[src/rtl/bus_arbiter.sv]
// Round-robin arbiter sequencing internal requesters onto the single external address/data bus.
// Optional macro BUS_ARB_HOLD_EN adds i_hold so a winner can keep the bus locked across transfers.
module bus_arbiter #(
  parameter int unsigned N_REQ   = 3,
  parameter int unsigned AW      = 16,
  parameter int unsigned DW      = 16,
  parameter int unsigned TIMEOUT = 16
) (
  input  logic                clk,
  input  logic                rst,
  input  logic [N_REQ-1:0]    i_req,
  input  logic [N_REQ-1:0]    i_req_rw,
  input  logic [N_REQ*AW-1:0] i_req_addr,
  input  logic [N_REQ*DW-1:0] i_req_wdata,
`ifdef BUS_ARB_HOLD_EN
  input  logic [N_REQ-1:0]    i_hold,
`endif
  output logic [N_REQ-1:0]    o_gnt,
  output logic [N_REQ-1:0]    o_done,
  output logic                o_err,
  output logic [DW-1:0]       o_rdata,
  output logic [AW-1:0]       o_bus_addr,
  output logic [DW-1:0]       o_bus_wdata,
  output logic                o_bus_rw,
  output logic                o_bus_lock,
  input  logic                i_bus_lock,
  input  logic [DW-1:0]       i_bus_rdata,
  input  logic                i_bus_ack
);

  localparam int unsigned   IW      = (N_REQ > 1) ? $clog2(N_REQ) : 1;
  localparam int unsigned   CW      = 8;
  localparam logic [IW-1:0] LastIdx = IW'(N_REQ - 1);
  localparam logic [CW-1:0] CntMax  = CW'(TIMEOUT - 1);

  typedef enum logic [1:0] {StIdle, StAddr, StWait, StDone} state_e;

  state_e             state_q, state_d;
  logic [IW-1:0]      rr_q, rr_d;
  logic [IW-1:0]      idx_q, idx_d;
  logic [CW-1:0]      cnt_q, cnt_d;
  logic [N_REQ-1:0]   gnt_q, gnt_d;
  logic [N_REQ-1:0]   done_q, done_d;
  logic               err_q, err_d;
  logic [DW-1:0]      rdata_q, rdata_d;
  logic [AW-1:0]      bus_addr_q, bus_addr_d;
  logic [DW-1:0]      bus_wdata_q, bus_wdata_d;
  logic               bus_rw_q, bus_rw_d;
  logic               bus_lock_q, bus_lock_d;
`ifdef BUS_ARB_HOLD_EN
  logic               hold_q, hold_d;
`endif

  logic [AW-1:0]      req_addr  [N_REQ];
  logic [DW-1:0]      req_wdata [N_REQ];

  for (genvar g = 0; g < N_REQ; g++) begin : g_unpack
    assign req_addr[g]  = i_req_addr[g*AW +: AW];
    assign req_wdata[g] = i_req_wdata[g*DW +: DW];
  end

  // Round-robin scan: first requester at or above rr_q, wrapping to 0.
  logic [IW-1:0] scan_idx;
  logic [IW-1:0] win_idx;
  logic          win_found;

  always_comb begin
    win_found = 1'b0;
    win_idx   = rr_q;
    scan_idx  = rr_q;
    for (int unsigned i = 0; i < N_REQ; i++) begin
      if (!win_found && i_req[scan_idx]) begin
        win_found = 1'b1;
        win_idx   = scan_idx;
      end
      scan_idx = (scan_idx == LastIdx) ? '0 : scan_idx + IW'(1);
    end
  end

  logic          grant_en;
  logic [IW-1:0] grant_idx;

  always_comb begin
    state_d     = state_q;
    rr_d        = rr_q;
    idx_d       = idx_q;
    cnt_d       = cnt_q;
    gnt_d       = gnt_q;
    done_d      = '0;
    err_d       = 1'b0;
    rdata_d     = rdata_q;
    bus_addr_d  = bus_addr_q;
    bus_wdata_d = bus_wdata_q;
    bus_rw_d    = bus_rw_q;
    bus_lock_d  = bus_lock_q;
    grant_en    = 1'b0;
    grant_idx   = win_idx;
`ifdef BUS_ARB_HOLD_EN
    hold_d      = hold_q;
`endif

    unique case (state_q)
      StIdle: begin
`ifdef BUS_ARB_HOLD_EN
        // A held winner keeps the bus; external lock is irrelevant while we own it.
        if (hold_q) begin
          if (i_req[idx_q] && i_hold[idx_q]) begin
            grant_en  = 1'b1;
            grant_idx = idx_q;
          end else begin
            hold_d     = 1'b0;
            bus_lock_d = 1'b0;
          end
        end else
`endif
        if (win_found && !i_bus_lock) begin
          grant_en  = 1'b1;
          grant_idx = win_idx;
        end

        // Request fields are captured straight into the pin registers so they
        // are stable from ADDR until DONE exit.
        if (grant_en) begin
          idx_d            = grant_idx;
          gnt_d            = '0;
          gnt_d[grant_idx] = 1'b1;
          bus_addr_d       = req_addr[grant_idx];
          bus_rw_d         = i_req_rw[grant_idx];
          bus_wdata_d      = i_req_rw[grant_idx] ? req_wdata[grant_idx] : '0;
          bus_lock_d       = 1'b1;
          state_d          = StAddr;
        end
      end

      StAddr: begin
        cnt_d   = '0;
        state_d = StWait;
      end

      StWait: begin
        if (i_bus_ack) begin
          if (!bus_rw_q) begin
            rdata_d = i_bus_rdata;
          end
          done_d  = gnt_q;
          state_d = StDone;
        end else if (cnt_q == CntMax) begin
          err_d   = 1'b1;
          rdata_d = '0;
          done_d  = gnt_q;
          state_d = StDone;
        end else begin
          cnt_d = cnt_q + CW'(1);
        end
      end

      StDone: begin
        rr_d        = (idx_q == LastIdx) ? '0 : idx_q + IW'(1);
        gnt_d       = '0;
        bus_addr_d  = '0;
        bus_wdata_d = '0;
        bus_rw_d    = 1'b0;
        bus_lock_d  = 1'b0;
        state_d     = StIdle;
`ifdef BUS_ARB_HOLD_EN
        hold_d      = 1'b0;
        if (i_hold[idx_q] && i_req[idx_q]) begin
          hold_d     = 1'b1;
          bus_lock_d = 1'b1;
        end
`endif
      end

      default: state_d = StIdle;
    endcase
  end

  always_ff @(posedge clk) begin
    if (rst) begin
      state_q     <= StIdle;
      rr_q        <= '0;
      idx_q       <= '0;
      cnt_q       <= '0;
      gnt_q       <= '0;
      done_q      <= '0;
      err_q       <= 1'b0;
      rdata_q     <= '0;
      bus_addr_q  <= '0;
      bus_wdata_q <= '0;
      bus_rw_q    <= 1'b0;
      bus_lock_q  <= 1'b0;
`ifdef BUS_ARB_HOLD_EN
      hold_q      <= 1'b0;
`endif
    end else begin
      state_q     <= state_d;
      rr_q        <= rr_d;
      idx_q       <= idx_d;
      cnt_q       <= cnt_d;
      gnt_q       <= gnt_d;
      done_q      <= done_d;
      err_q       <= err_d;
      rdata_q     <= rdata_d;
      bus_addr_q  <= bus_addr_d;
      bus_wdata_q <= bus_wdata_d;
      bus_rw_q    <= bus_rw_d;
      bus_lock_q  <= bus_lock_d;
`ifdef BUS_ARB_HOLD_EN
      hold_q      <= hold_d;
`endif
    end
  end

  assign o_gnt       = gnt_q;
  assign o_done      = done_q;
  assign o_err       = err_q;
  assign o_rdata     = rdata_q;
  assign o_bus_addr  = bus_addr_q;
  assign o_bus_wdata = bus_wdata_q;
  assign o_bus_rw    = bus_rw_q;
  assign o_bus_lock  = bus_lock_q;

endmodule
[config.mk]
export PLATFORM = ihp-sg13g2
export DESIGN_NAME = bus_arbiter
export DESIGN_NICKNAME = d
export VERILOG_FILES = /design/src/rtl/bus_arbiter.sv
export SDC_FILE = /design/constraint.sdc
export NUM_CORES = 1
export LEC_CHECK = 0
export BUFFER_PORTS_ARGS = -buffer_cell sg13g2_buf_2
export CAP_MARGIN = 20
export CORE_ASPECT_RATIO = 1.75
export CORE_MARGIN = 20
export CORE_UTILIZATION = 46
export DETAILED_ROUTE_END_ITERATION = 16
export PLACE_DENSITY = 0.79
export SLEW_MARGIN = 20
export SYNTH_ARGS = -nofsm -noshare
export SYNTH_HDL_FRONTEND = slang
export SYNTH_SLANG_ARGS = --single-unit
[constraint.sdc]
create_clock -name clk -period 1.3 [get_ports clk]
set_clock_uncertainty 0.05 [all_clocks]
set_input_delay 0.065 -clock clk [delete_from_list [all_inputs] [get_ports clk]]
set_output_delay 0.065 -clock clk [all_outputs]
set_load 0.05 [all_outputs]
==> results of run 1 <==
## power groups by stage
| stage | logic, W | clock network (W) | registers [W] |
|---|---|---|---|
| floorplan | 0.000435 | 0 | 0.00331 |
| global placement | 0.000853 | 0 | 0.00317 |
| detailed placement | 0.000873 | 0 | 0.00318 |
| CTS | 0.000974 | 0.00266 | 0.00315 |
| global route | 0.00109 | 0.00276 | 0.00316 |
| finish | 0.00102 | 0.00264 | 0.00315 |
## logic make-up after synthesis
family | count (synthesis)
AND/OR/NAND/NOR | 180
other | 1
XOR/XNOR | 5
flip-flops | 71
AO/OA/AOI/OAI | 129
buffers and inverters | 59
multiplexers | 17
## registers in the layout, summed over array words and instances, names as in the netlist
register / count
cnt_q: 8
rr_q: 2
o_err: 1
o_gnt: 3
idx_q: 2
state_q: 2
o_bus_lock: 1
o_bus_wdata: 16
o_bus_addr: 16
o_bus_rw: 1
o_done: 3
o_rdata: 16
## cells in the final DEF, fill, tap and decap left out, drive strengths merged, types with 7 or more instances in the layout
master	n
buf	268
a21o	14
nand2b	9
inv	24
nor2b	15
mux2	17
nor3	16
or2	11
and3	7
and2	7
o21ai	7
nand3	8
nor2	42
a221oi	18
tiehi	71
dlygate4sd3	46
dfrbpq	71
nand2	56
a21oi	30
a22oi	60
## cell type report
type / count / area [um2] / share of cell area [%]
tie cells: 71 / 515 / 4.51
inverters: 15 / 83.5 / 0.731
clock buffers: 17 / 749 / 6.56
repair buffers: 297 / 3150 / 27.6
multi-input cells: 331 / 3400 / 29.7
flip-flops and latches: 71 / 3480 / 30.5
clock inverters: 9 / 49.0 / 0.429
## metrics by stage
step	total power [W]	cells	cell area (um2)	TNS (ns)	hold slack, ns
6_report	0.00681	811	11400	-0.140	0.000784
3_3_place_gp	0.00403	731	9640	0	0.200
2_1_floorplan	0.00374	532	7990	0	0.143
3_5_place_dp	0.00405	731	9640	-1.55	0.207
5_1_grt	0.00702	811	11400	-1.76	0.00957
4_1_cts	0.00679	805	11300	-0.00880	0.000572
## critical path: stages (launching register included)
cell and delay (ns):
dfrbpq_2 0.21, nor2b_2 0.12, a22oi_1 0.12, buf_2 0.12
nand2_2 0.05, a22oi_1 0.07, a21o_2 0.17, buf_4 0.10
a221oi_1 0.16
## layer usage
layer   share of wire [%]  vias to the layer above
Metal5                  0                        -
Metal4                7.2                        0
Metal3                 37                      259
Metal2                 55                     2176
Metal1                  -                     2322
## repair_timing
| action | in CTS | in global routing |
|---|---|---|
| hold buffers | 46 | 0 |
| setup endpoints to repair | 36 | 51 |
| endpoints found under the hold margin | 42 | 0 |
| pin swaps | 5 | 20 |
| cloned | 0 | 0 |
| setup buffers | 2 | 6 |
| gates resized for setup | 18 | 20 |
## how the worst max path moves through the flow
stage	start	end	depth (start not counted)
final	rr_q[0]	o_bus_wdata[3]	8
after global routing	rr_q[0]	o_bus_wdata[8]	8
after CTS	rr_q[0]	o_bus_addr[14]	9
after detailed placement	rr_q[1]	o_bus_wdata[3]	8
after global placement	rr_q[1]	o_bus_addr[7]	9
after floorplan	rr_q[0]	o_bus_wdata[10]	11
==> flow_summary.yaml, run 1 <==
status:
  status: "complete, but fails checks"
  violations: "max-fanout violations, negative setup slack"
worst_setup_path:
  r2r-end: "o_bus_wdata[3]"
  crit_type: "reg -> reg"
  reg2reg_from: "rr_q[0]"
  cp.arrival_ns: 1.43
  crit_fanout: 5
  ff2ff_path_depth: 8
  crit_path_end_kind: "register"
  worstSetupStartpointType: "register"
  cp_data_required_time_ns: 1.39
  rrSetupSlack_ns: -0.04
routing:
  drc: 0
  viasPerCell: 5.87
  wl_per_cell_um: 27.5
  drt_iter0_drc: 296
  wl_metal4_um: 1600
  ant_nets: 0
  dr_wl_metal3_um: 8330
  drt-metal2-wl_um: 12400
  routed_wl_um: 22300
  vias: 4757
  drtPass1Iterations: 5
grt:
  grt_util_all_layers_pct: 10.4
  grtUsagemetal4_pct: 0.738
  use_metal2_pct: 29.1
  grt_max_degree: 17
  grt_pass1_wl_um: 32000
  overflow: 0
  grt_pass1_vias: 4557
  antenna_found_initial: 0
  gr-max-usage-layer: "Metal2"
  use_metal3_pct: 13.6
pwr:
  comb_power_share_pct: 15.0
  p_seq_share_pct: 46.3
  swShare_pct: 20.3
  irDropWorstVdd_uv: 15300
  power_density_mw_per_mm2: 596
  p_int_w: 0.00543
  pwr-share-clk_pct: 38.7
  switching_power_w: 0.00138
  power_leakage_nw: 367
die:
  core_area_mm2: 0.0156
  tapCellCount: 0
  rows: 43
  die_area_mm2: 0.0285
  start_util_pct: 48.0
  fp.dieH_um: 209
  dieWidth_um: 136
  ios: 179
clock_tree:
  clock_latency_ns: 0.29
  numCtsBuffers: 17
  cts_tree: "built"
  clk_path_buf_depth: 2
  cts_root_buffer: "buf_8"
  clk_pin_slew_ns: 0.03
  htreeDepth: 4
  clkSinkCount: 71
logic_synthesis:
  synth_comb_area_leader: "simple AND/OR/NAND/NOR gates"
  synth-seq-cells: 71
  synth_seq_area_share_pct: 46.5
  yosysTopAreaCellShare_pct: 46.5
  ys.flop_type: "dfrbpq_1"
  yosys_warnings: 1
  avgSynthCellArea_um2: 16.2
  yosysMostFrequentCell: "dfrbpq_1"
  synth_xor_area_share_pct: 0.970
  netlist_instances: 462
  synthMuxAreaShare_pct: 4.12
  yosysTopAreaCell: "dfrbpq_1"
  synth_area_leaders: "dfrbpq_1, a22oi_1, nand2_1"
  synth_cell_types: 37
  syn_area_mm2: 0.00749
  synth-simple-area-share_pct: 20.5
  netlist_top_cells_count: "dfrbpq_1, a22oi_1, nand2_1"
  synth_compound_gate_area_share_pct: 19.1
sta:
  setup_viol: 11
  finalCritPeriodShare_pct: 103
  drv_fanout: 1
  min_period_ns: 1.34
  relSlewSlack_pct: 91.4
  fmax_mhz: 748
  timing.final.ws_setup_ns: -0.0368
  worstMarginPinSlew_ns: 0.215
  report.final.slew_viol_count: 0
  rsz0062_at_grt: "true"
  finalHoldViolations: 0
worst_hold_path:
  min_path_cells: 4
  worst_hold_path.endpoint: "o_bus_addr[3]"
  hp-class: "in -> reg"
  worstHoldStart: "i_req_addr[3]"
cells_and_area:
  fillers: 654
  layout-drive-gt1-share_pct: 30.5
  fin_util_pct: 73.2
  syn_to_final_growth_pct: 52.6
  nets: 926
  n_antenna_cell: 0
flow_run:
  max-cap-violations: 0
placed_design:
  place_congestion: 0.608
  preCtsSetupSlack_ns: -0.112
  hpwl_um: 16600
  portBuffers: 178
Power figures use the tool's default switching activity.
==> run 2: changes to the inputs <==
- SETUP_SLACK_MARGIN: not set -> 0.5
==> run 2 against run 1 <==
The run still ends with max-fanout violations, negative setup slack unresolved. First-iteration DRC count grew 33%. Via count grew 4.6%. Core utilization grew 7.1 points.
==> flow_summary.yaml, run 2 (same netlist as run 1, synthesis figures left out) <==
grt:
  grt_util_all_layers_pct: 10.4
  grt_pass1_wl_um: 32300
  grt_pass1_vias: 4603
  grt_max_degree: 17
  overflow: 0
  antenna_found_initial: 0
worst_setup_path:
  worstPathCellList: "nand2_2 > a21oi_2 > or4_1 > buf_2 > a21o_2 > buf_8 > buf_1 > a221oi_1"
  crit_family: "compound AO/OA/AOI/OAI gates"
  cp.arrival_ns: 1.43
  crit_fanout: 8
  worstSetupStartpointType: "register"
  crit_slowest_cell: "or4_1"
  cp_data_required_time_ns: 1.40
  crit_path_end_kind: "register"
  critPathLaunch: "rr_q[1]"
  slowest_delay_ns: 0.24
  crit_type: "reg -> reg"
  crit_buf_inv: 3
  reg2reg_from: "rr_q[1]"
pwr:
  power_density_mw_per_mm2: 563
  irDropWorstVdd_uv: 12500
  p_int_w: 0.00562
  swShare_pct: 20.4
  switching_power_w: 0.00144
  pwr-share-clk_pct: 38.3
  p_seq_share_pct: 44.9
  power_leakage_nw: 328
  comb_power_share_pct: 16.8
routing:
  wl_per_cell_um: 27.0
  drt_iter0_drc: 394
  routed_wl_um: 23200
  drc: 0
  viasPerCell: 5.81
  vias: 4977
  drtPass1Iterations: 5
  ant_nets: 0
die:
  fp.dieH_um: 209
  tapCellCount: 0
  die_area_mm2: 0.0285
  start_util_pct: 48.0
  core_area_mm2: 0.0156
  ios: 179
  rows: 43
  dieWidth_um: 136
sta:
  drv_fanout: 1
  fin_hold_ws_ns: 0.0276
  min_period_ns: 1.33
  setup_viol: 9
  report.final.slew_viol_count: 0
  worstMarginPinSlew_ns: 0.212
  relSlewSlack_pct: 91.6
  finalHoldViolations: 0
  fmax_mhz: 752
  timing.final.ws_setup_ns: -0.0290
  rsz0062_at_grt: "true"
  finalCritPeriodShare_pct: 102
cells_and_area:
  layout-drive-gt1-share_pct: 36.5
  n_antenna_cell: 0
  syn_to_final_growth_pct: 67.4
  nets: 966
  layout_common_cells: "buf_2, tiehi, buf_1, a22oi_1, dfrbpq_1"
  final_common_cell: "buf_2"
  layout.cells.non_filler: 857
clock_tree:
  cts_tree: "built"
  numCtsBuffers: 17
  clk_path_buf_depth: 2
  clk_pin_slew_ns: 0.03
  clock_latency_ns: 0.30
  clkSinkCount: 71
  cts_root_buffer: "buf_8"
  htreeDepth: 4
status:
  violations: "max-fanout violations, negative setup slack"
  status: "complete, but fails checks"
placed_design:
  hpwl_um: 16000
  portBuffers: 178
  place_congestion: 0.594
  dp_cells: 731
worst_hold_path:
  hp-class: "in -> reg"
  worstHoldStart: "i_req_wdata[21]"
flow_run:
  max-cap-violations: 0
[run 2: cell types whose count changed in the layout (fill, tap and decap cells not counted), sizes merged]
cell and delta:
dlygate4sd3 +3, buf +43
[run 2: final timing paths]
check | end | cells after the start | slack, ns
max | o_bus_wdata[7] | 8 | -0.03
min | o_bus_wdata[5] | 4 | 0.03
max reg2reg | o_bus_wdata[7] | 8 | -0.03
min reg2reg | o_done[2] | 1 | 0.26
[run 2: layout make-up]
| type | instances | area, um2 |
|---|---|---|
| Multi-Input combinational cell | 331 | 3540 |
| Inverter | 15 | 96.2 |
| Timing Repair Buffer | 337 | 4020 |
| Clock buffer | 23 | 793 |
| Fill cell | 561 | 3080 |
| Clock inverter | 9 | 49.0 |
| Tie cell | 71 | 515 |
| Sequential cell | 71 | 3510 |
[run 2: timing repair]
item	in CTS	in global routing
hold buffers	48	1
setup buffers	36	9
gates cloned	0	0
endpoints found under the setup margin	77	99
endpoints found under the hold margin	40	1
resized for setup	81	72
pin swaps	39	42
[run 2: stage by stage]
stage	instance area [um2]	utilization, %	TNS [ns]	worst slack (ns)	power [W]
global route	12500	80.3	-1.64	-0.113	0.00727
detailed placement	9770	62.6	-0.703	-0.0695	0.00407
CTS	12000	77.1	0	0.0118	0.00696
finish	12500	80.3	-0.104	-0.0290	0.00706
floorplan	8130	-	0	0.0113	0.00377
global placement	9770	62.6	0	0.0186	0.00404
[run 2: power groups by stage]
stage	clock [W]	sequential [W]	combinational, W
CTS	0.00273	0.00315	0.00107
global route	0.00284	0.00318	0.00125
detailed placement	0	0.00317	0.000892
finish	0.00270	0.00317	0.00119
floorplan	0	0.00331	0.000457
global placement	0	0.00317	0.000872
[run 2: worst reg2reg max path: cells and delay by family (launching register included)]
family / cells / stage delay, ns
buffers and inverters: 3 / 0.27
AND/OR/NAND/NOR: 2 / 0.30
flip-flops: 1 / 0.22
AO/OA/AOI/OAI: 3 / 0.35
[run 2: per-layer routing]
metal	wire, um	vias up	track usage (%)
Metal5	0	-	0
Metal1	-	2411	-
Metal4	1370	0	0.262
Metal3	8990	239	14.1
Metal2	12800	2327	29.1
